### src/rtl/i2c_cmd_sequencer.sv
// I2C command sequencer: queues bus-side commands, issues them one at a time to the PHY and
// collects completions. Define I2C_SEQ_TIMEOUT_EN to enable the WAIT-state watchdog.
module i2c_cmd_sequencer #(
   parameter int CMD_DEPTH      = 4,
   parameter int RSP_DEPTH      = 4,
   parameter int TIMEOUT_CYCLES = 1000000
) (
   input  logic        i2c_clock_i,
   input  logic        i2c_resetn_i,
   input  logic        cmd_valid_i,
   output logic        cmd_ready_o,
   input  logic [1:0]  cmd_tx_size_i,
   input  logic [1:0]  cmd_rx_size_i,
   input  logic [31:0] cmd_tx_data_i,
   input  logic [21:0] clkdiv_i,
   output logic        rsp_valid_o,
   input  logic        rsp_ready_i,
   output logic [31:0] rsp_rx_data_o,
   output logic        rsp_abort_o,
   output logic        err_o,
   input  logic        err_clr_i,
   output logic        seq_busy_o,
   output logic [1:0]  i2c_tx_size_o,
   output logic [1:0]  i2c_rx_size_o,
   output logic [31:0] i2c_tx_data_o,
   output logic [21:0] i2c_clkdiv_o,
   output logic        i2c_valid_o,
   input  logic        i2c_done_i,
   input  logic        i2c_busy_i,
   input  logic [31:0] i2c_rx_data_i,
   input  logic        i2c_abort_i
);

   localparam int CAW   = $clog2(CMD_DEPTH);
   localparam int RAW   = $clog2(RSP_DEPTH);
   localparam int CMD_W = 36;

   if (CMD_DEPTH < 2 || (CMD_DEPTH & (CMD_DEPTH - 1)) != 0 ||
       RSP_DEPTH < 2 || (RSP_DEPTH & (RSP_DEPTH - 1)) != 0 ||
       TIMEOUT_CYCLES < 1) begin : g_bad_param
      $error("i2c_cmd_sequencer: illegal parameter value");
   end

   typedef enum logic [1:0] {
      S_IDLE  = 2'd0,
      S_ISSUE = 2'd1,
      S_WAIT  = 2'd2
   } state_t;

   state_t           state_q;
   logic [CMD_W-1:0] cmd_mem_q [CMD_DEPTH];
   logic [CAW:0]     cmd_wr_q, cmd_wr_d, cmd_rd_q, cmd_rd_d;
   logic [32:0]      rsp_mem_q [RSP_DEPTH];
   logic [RAW:0]     rsp_wr_q, rsp_wr_d, rsp_rd_q, rsp_rd_d;
   logic             err_q, err_d;
   logic             rdy_en_q;
   logic [1:0]       tx_size_q, rx_size_q;
   logic [31:0]      tx_data_q;
   logic [21:0]      clkdiv_q;
   logic             valid_q;

   logic             cmd_empty, cmd_full, cmd_push;
   logic             rsp_empty, rsp_full, rsp_push, rsp_pop;
   logic             go, wait_done, timeout, flush;
   logic [32:0]      rsp_wdata, rsp_head;
   logic [CMD_W-1:0] cmd_head;

   assign cmd_empty = (cmd_wr_q == cmd_rd_q);
   assign cmd_full  = (cmd_wr_q[CAW] != cmd_rd_q[CAW]) &&
                      (cmd_wr_q[CAW-1:0] == cmd_rd_q[CAW-1:0]);
   assign rsp_empty = (rsp_wr_q == rsp_rd_q);
   assign rsp_full  = (rsp_wr_q[RAW] != rsp_rd_q[RAW]) &&
                      (rsp_wr_q[RAW-1:0] == rsp_rd_q[RAW-1:0]);
   assign cmd_head  = cmd_mem_q[cmd_rd_q[CAW-1:0]];
   assign rsp_head  = rsp_mem_q[rsp_rd_q[RAW-1:0]];

`ifdef I2C_SEQ_TIMEOUT_EN
   logic [31:0] wdog_q;
   assign timeout = (state_q == S_WAIT) && !i2c_done_i &&
                    (wdog_q == 32'(TIMEOUT_CYCLES - 1));
`else
   assign timeout = 1'b0;
`endif

   assign wait_done = (state_q == S_WAIT) && i2c_done_i;
   assign flush     = (wait_done && i2c_abort_i) || timeout;
   // Issuing only with a free response slot guarantees the completion can always be stored.
   assign go        = (state_q == S_IDLE) && !cmd_empty && !err_q && !i2c_busy_i && !rsp_full;
   assign cmd_ready_o = rdy_en_q && !cmd_full && !err_q && !flush;
   assign cmd_push  = cmd_valid_i && cmd_ready_o;
   assign rsp_push  = wait_done || timeout;
   assign rsp_wdata = wait_done ? {i2c_rx_data_i, i2c_abort_i} : {32'h0, 1'b1};
   assign rsp_pop   = !rsp_empty && rsp_ready_i;

   always_comb begin
      cmd_wr_d = cmd_wr_q;
      cmd_rd_d = cmd_rd_q;
      if (flush) begin
         cmd_wr_d = '0;
         cmd_rd_d = '0;
      end else begin
         if (cmd_push) cmd_wr_d = cmd_wr_q + (CAW+1)'(1);
         if (go)       cmd_rd_d = cmd_rd_q + (CAW+1)'(1);
      end
   end

   always_comb begin
      rsp_wr_d = rsp_wr_q;
      rsp_rd_d = rsp_rd_q;
      if (rsp_push) rsp_wr_d = rsp_wr_q + (RAW+1)'(1);
      if (rsp_pop)  rsp_rd_d = rsp_rd_q + (RAW+1)'(1);
   end

   always_comb begin
      err_d = err_q;
      if (flush)          err_d = 1'b1;
      else if (err_clr_i) err_d = 1'b0;
   end

   always_ff @(posedge i2c_clock_i) begin
      if (cmd_push) cmd_mem_q[cmd_wr_q[CAW-1:0]] <= {cmd_tx_size_i, cmd_rx_size_i, cmd_tx_data_i};
      if (rsp_push) rsp_mem_q[rsp_wr_q[RAW-1:0]] <= rsp_wdata;
   end

   always_ff @(posedge i2c_clock_i) begin
      if (!i2c_resetn_i) begin
         cmd_wr_q <= '0;
         cmd_rd_q <= '0;
         rsp_wr_q <= '0;
         rsp_rd_q <= '0;
      end else begin
         cmd_wr_q <= cmd_wr_d;
         cmd_rd_q <= cmd_rd_d;
         rsp_wr_q <= rsp_wr_d;
         rsp_rd_q <= rsp_rd_d;
      end
   end

   always_ff @(posedge i2c_clock_i) begin
      if (!i2c_resetn_i) begin
         state_q   <= S_IDLE;
         valid_q   <= 1'b0;
         tx_size_q <= '0;
         rx_size_q <= '0;
         tx_data_q <= '0;
         clkdiv_q  <= '0;
         err_q     <= 1'b0;
         rdy_en_q  <= 1'b0;
`ifdef I2C_SEQ_TIMEOUT_EN
         wdog_q    <= '0;
`endif
      end else begin
         rdy_en_q <= 1'b1;
         err_q    <= err_d;
         valid_q  <= 1'b0;
         case (state_q)
            S_IDLE: begin
               if (go) begin
                  state_q <= S_ISSUE;
                  valid_q <= 1'b1;
                  {tx_size_q, rx_size_q, tx_data_q} <= cmd_head;
                  clkdiv_q <= clkdiv_i;
               end
            end
            S_ISSUE: begin
               state_q <= S_WAIT;
`ifdef I2C_SEQ_TIMEOUT_EN
               wdog_q  <= '0;
`endif
            end
            S_WAIT: begin
               if (rsp_push) begin
                  state_q <= S_IDLE;
               end
`ifdef I2C_SEQ_TIMEOUT_EN
               else begin
                  wdog_q <= wdog_q + 32'd1;
               end
`endif
            end
            default: state_q <= S_IDLE;
         endcase
      end
   end

   assign rsp_valid_o   = !rsp_empty;
   assign rsp_rx_data_o = rsp_empty ? 32'h0 : rsp_head[32:1];
   assign rsp_abort_o   = rsp_empty ? 1'b0 : rsp_head[0];
   assign err_o         = err_q;
   assign seq_busy_o    = (state_q != S_IDLE) || !cmd_empty;
   assign i2c_tx_size_o = tx_size_q;
   assign i2c_rx_size_o = rx_size_q;
   assign i2c_tx_data_o = tx_data_q;
   assign i2c_clkdiv_o  = clkdiv_q;
   assign i2c_valid_o   = valid_q;

endmodule

### config.mk
export PLATFORM = ihp-sg13g2
export DESIGN_NAME = i2c_cmd_sequencer
export DESIGN_NICKNAME = d
export VERILOG_FILES = /design/src/rtl/i2c_cmd_sequencer.sv
export SDC_FILE = /design/constraint.sdc
export NUM_CORES = 1
export LEC_CHECK = 0
export ABC_AREA = 1
export ABC_CLOCK_PERIOD_IN_PS = 1370
export BUFFER_PORTS_ARGS = -buffer_cell sg13g2_buf_2
export CORE_UTILIZATION = 50
export DETAILED_ROUTE_END_ITERATION = 16
export GPL_ROUTABILITY_DRIVEN = 0
export GPL_TIMING_DRIVEN = 0
export PLACE_DENSITY_LB_ADDON = 0.12
export SLEW_MARGIN = 20
export SYNTH_ARGS = -nofsm -noshare
export SYNTH_HDL_FRONTEND = slang
export SYNTH_SLANG_ARGS = --single-unit
export TNS_END_PERCENT = 1
### constraint.sdc
create_clock -name i2c_clock_i -period 1.37 [get_ports i2c_clock_i]
set_input_delay 0.0685 -clock i2c_clock_i [delete_from_list [all_inputs] [get_ports i2c_clock_i]]
set_output_delay 0.0685 -clock i2c_clock_i [all_outputs]
set_load 0.05 [all_outputs]
# Word level (Yosys, flattened, before mapping)
# Memory sizes are Yosys's and may differ from the RTL's. A register that Yosys moved wholly into a read port is not among the register bits.
# Index checks and enable logic that the tools add are counted.
# totals
reg_bits,39
ram_bits,276
input_bits,98
output_inout_bits,96
word_cells,71
memories,2
# classes
n_addsub,4
n_eq_ne,10
n_mux,16
bitwise,1
reduce_logical,29
# memory_table
name,words,width,rd,rd_clocked_by_memory_dff,wr,line,text
cmd_mem_q,4,36,1,1,1,51,logic [CMD_W-1:0] cmd_mem_q [CMD_DEPTH];
rsp_mem_q,4,33,1,1,1,53,logic [32:0] rsp_mem_q [RSP_DEPTH];
# op_table
op,count
$mux 33,1
$mux 32,1
$logic_and 1x1->1,13
$add 3x1->3 const B,4
$mux 1,9
$logic_not 1->1,8
$mux 2,4
$eq 3x3->1,2
$pmux 2 s3,1
$reduce_and 2->1,3
$eq 2x2->1,2
$ne 2x2->1 const B,2
$reduce_bool 2->1,2
$eq 2x1->1 const B,1
$eq 2x2->1 const B,1
$logic_not 2->1,1
$ne 1x1->1,2
$reduce_or 2->1,1
$logic_or 1x1->1,1
$not 1->1,1

# Depth between registers and ports, before layout
# logic_depth
word_depth,9
depth_mapped,11
depth_no_buf,9

# Worst setup path before layout
# OpenSTA, ideal clock, no wires.
# synth_path
path_type,register to register
from,register err_q (netlist: err_o)
to,register cmd_wr_q[1]
setup_time_ns,0.124
arrival_time_ns,1.167
required_ns,1.246
slack_ns,0.079
path_stages_with_launch,7
n_path_buf,0
period_less_slack_ns,1.291
cell_sequence,dfrbpq_1 -> nor2b_1 -> nor2b_2 -> inv_1 -> nor2_1 -> nand3_1 -> a21oi_1
# synth_via
elab_chain_len,4
# synth_lines
item,line,text
start: declaration,55,"logic err_q, err_d;"
start signal: assignment,154,err_q <= err_d;
$logic_not 1->1,89,assign cmd_ready_o = rdy_en_q && !cmd_full && !err_q && !flush;
$logic_and 1x1->1 (2 in a row),89,
net cmd_ready_o,11,"output logic cmd_ready_o,"
$logic_and 1x1->1,90,assign cmd_push = cmd_valid_i && cmd_ready_o;
end signal: assignment,132,cmd_wr_q <= cmd_wr_d;
end: declaration,52,"logic [CAW:0] cmd_wr_q, cmd_wr_d, cmd_rd_q, cmd_rd_d;"
# The timed path passes the listed nets, and every way through them passes these cells.
# A chain may end at the register's enable or synchronous reset.

==> results by group <==
Routing
  • Final ANT Viol Nets: 0
  • Post-route DRC: 0
  • First-pass DRT Iterations: 4
  • Vias per cell: 5.507
  • Via Count: 16.03k
  • Routed len/inst: 26.27 µm
  • Total wire length: 76.44 mm
  • First DRT Iteration DRCs: 1,010

Worst hold path
  • Type of the most critical hold path: primary input to flop

Layout
  • Share of cells above drive strength 1: 19.38%
  • Commonest non-fill, non-tap cell in the layout: nand2_1
  • Number of diodes: 0
  • Fill cells: 2,863
  • Area Overhead vs Synth: 38.85%
  • Post-route design area: 0.04354 mm²
  • Commonest cells after routing, fill and taps aside: nand2_1 (552), tiehi (353), dfrbpq_1 (345)
  • Final #Nets: 3,005

Timing
  • Slew @ Worst Pin: 0.2625 ns
  • Hold Vio Cnt, Final: 0
  • Max-fanout violation count: 0
  • Pins Over Slew Limit: 0
  • Worst slew margin: 89.53%
  • Period Utilization, post-route: 107.7%
  • Post-route setup slack: -0.1051 ns
  • Setup violators final: 76
  • Skew final: 0.01444 ns
  • Final min period: 1.475 ns
  • Setup tns final: -2.291 ns
  • RSZ-0062 raised after global routing: yes
  • FMAX: 677.9 MHz

Yosys
  • Avg Inst Size Synth: 15.27 µm²
  • Seq cells post-synth: 353
  • Mapped Cells: 2,053
  • Synth unique cells: 26
  • Sequential area share after synthesis: 55.16%
  • Top_reg_cell synth: dfrbpq_1
  • Mapped Area: 0.03135 mm²
  • Synth warnings: 1

Floorplanning
  • Chip height: 285.4 µm
  • Core ar.: 0.06144 mm²
  • FP Rows: 65
  • Die Area: 0.08146 mm²
  • Die width: 285.4 µm
  • Starting Density: 51.03%
  • Well Taps: 0
  • Top Ports: 194

Critical path
  • Crit Path Max Fanout: 8
  • Crit. End Element: output pin
  • Worst Path Arrival: 1.41 ns
  • Data required, critical path: 1.30 ns
  • Critical path launch point type: flop
  • Reg2reg setup slack: -0.07 ns
  • Crit Path Class: flop to output pin

Clocking
  • Clk Latency, worst-skew pair: 0.33 ns
  • H-tree Lvls: 3
  • Clock Path Buffers: 3
  • Worst-path clk slew: 0.03 ns
  • Cts bufs inserted: 54
  • Sink Count: 353
  • CTS tree: done
  • Root Driver: buf_8

Global routing
  • Grt ovf: 0
  • Tot GR Track Use: 11.96%
  • Antenna violations before repair: 0
  • Largest net degree at the start of global routing: 9
  • Global-route wire length before repair: 114.1 mm
  • Vias in the first global route: 16.08k

Pwr
  • Worst IR Drop VDD: 19.41 mV
  • Pwr dens: 686.6 mW/mm²
  • Power Total: 29.89 mW
  • Pleak: 1463 nW

Placement
  • Final HPWL DP: 56.48 mm
  • Post-DP Area: 0.03667 mm²
  • Port Buffer Count: 192

Run status
  • Status: complete, but fails checks
  • Violated checks: negative setup slack

Run
  • Max-cap viol count: 0
## power breakdown
part	internal, mW	total (mW)	switching, mW
clock	5.65	8.71	3.05
sequential	15.9	16.4	0.496
combinational	2.18	4.75	2.57
## final timing paths
kind / start / endpoint / depth (start not counted)
max: flop / rsp_rx_data_o[19] / 9
min: cmd_valid_i / cmd_wr_q[2] / 3
max reg2reg: state_q[0] / cmd_mem_q[2][34] / 13
min reg2reg: rsp_mem_q[0][14] / rsp_mem_q[0][14] / 2
## cell families (layout without fill, tap and decap cells)
kind of cell | after synthesis | after routing | synth area share [%]
compound gates | 243 | 243 | 7.218
flops | 353 | 353 | 55.16
other cells | 1 | 353 | 0.02315
xor+xnor | 9 | 9 | 0.4167
simple gates | 1180 | 1180 | 29.57
buf+inv | 267 | 772 | 7.621
## metal layers
layer	part of all wire [%]	routed length, µm	track usage (%)
Metal4	4.6	3544	0.2578
Metal5	0.064	49	0
Metal2	55	42050	31.42
Metal3	40	30790	17.58
## repair_timing
item                                    4_1_cts  5_1_grt
endpoints found under the setup margin      323      325
pin swaps                                    21       24
endpoints found under the hold margin       300        0
hold buffers                                 93        0
setup buffers                                15        8
gates cloned                                  0        0
gates resized for setup                     338      148
## worst max-delay path, cell delays in order, from the launching register on
cell      delay [ns]
dfrbpq_2        0.21
inv_4           0.04
buf_8           0.08
buf_2           0.11
buf_8           0.10
nand2_1         0.07
o21ai_1         0.10
a22oi_1         0.13
nor2_1          0.10
buf_4           0.15
## final cells by class
class                           instances  area (µm²)  area share (%)
Sequential cell                       353       17310           39.75
Timing Repair Buffer                  448        6541           15.02
Multi-Input combinational cell       1432       11990           27.54
Clock inverter                          1       5.443         0.01250
Inverter                              116       647.7           1.488
Clock buffer                           58        2435           5.593
Tie cell                              353        2562           5.885
Buffer                                149        2047           4.701
## state kept, by name, indices dropped and copies added (netlist names), 2 cells and up, named ones only
register,flops
i2c_rx_size_o,2
i2c_tx_size_o,2
state_q,2
cmd_wr_q,3
rsp_mem_q,132
rsp_rd_q,3
rsp_wr_q,3
cmd_mem_q,144
i2c_clkdiv_o,22
i2c_tx_data_o,32
cmd_rd_q,3
## synthesized netlist by cell type (2+ instances only)
| master | count | area, µm² |
|---|---|---|
| nand2_1 | 564 | 4093 |
| dfrbpq_1 | 353 | 17290 |
| nor2_1 | 237 | 1720 |
| o21ai_1 | 168 | 1524 |
| nand3_1 | 156 | 1415 |
| inv_1 | 114 | 620.5 |
| nor2b_1 | 78 | 707.6 |
| nor3_1 | 78 | 707.6 |
| buf_1 | 77 | 558.8 |
| nand2b_1 | 58 | 526.2 |
| a21oi_1 | 42 | 381.0 |
| buf_2 | 39 | 353.8 |
| a22oi_1 | 33 | 358.0 |
| buf_8 | 16 | 377.4 |
| buf_4 | 13 | 188.7 |
| xnor2_1 | 8 | 116.1 |
| buf_16 | 6 | 272.2 |
| nand4_1 | 4 | 43.55 |
| nor2_2 | 2 | 21.77 |
## stage by stage
step	utilization, %	hold WS (ns)	instances	setup WS, ns
after floorplan	-	0.1007	2405	0.07895
after global placement	58.02	0.1673	2597	-0.1308
after detailed placement	59.68	0.1725	2737	-1.009
after CTS	69.17	0.01861	2902	-0.05435
after global routing	70.85	0.02911	2910	-0.1690
final	70.85	0.05008	2910	-0.1051
Note: power is estimated with default switching activity, not from simulation.
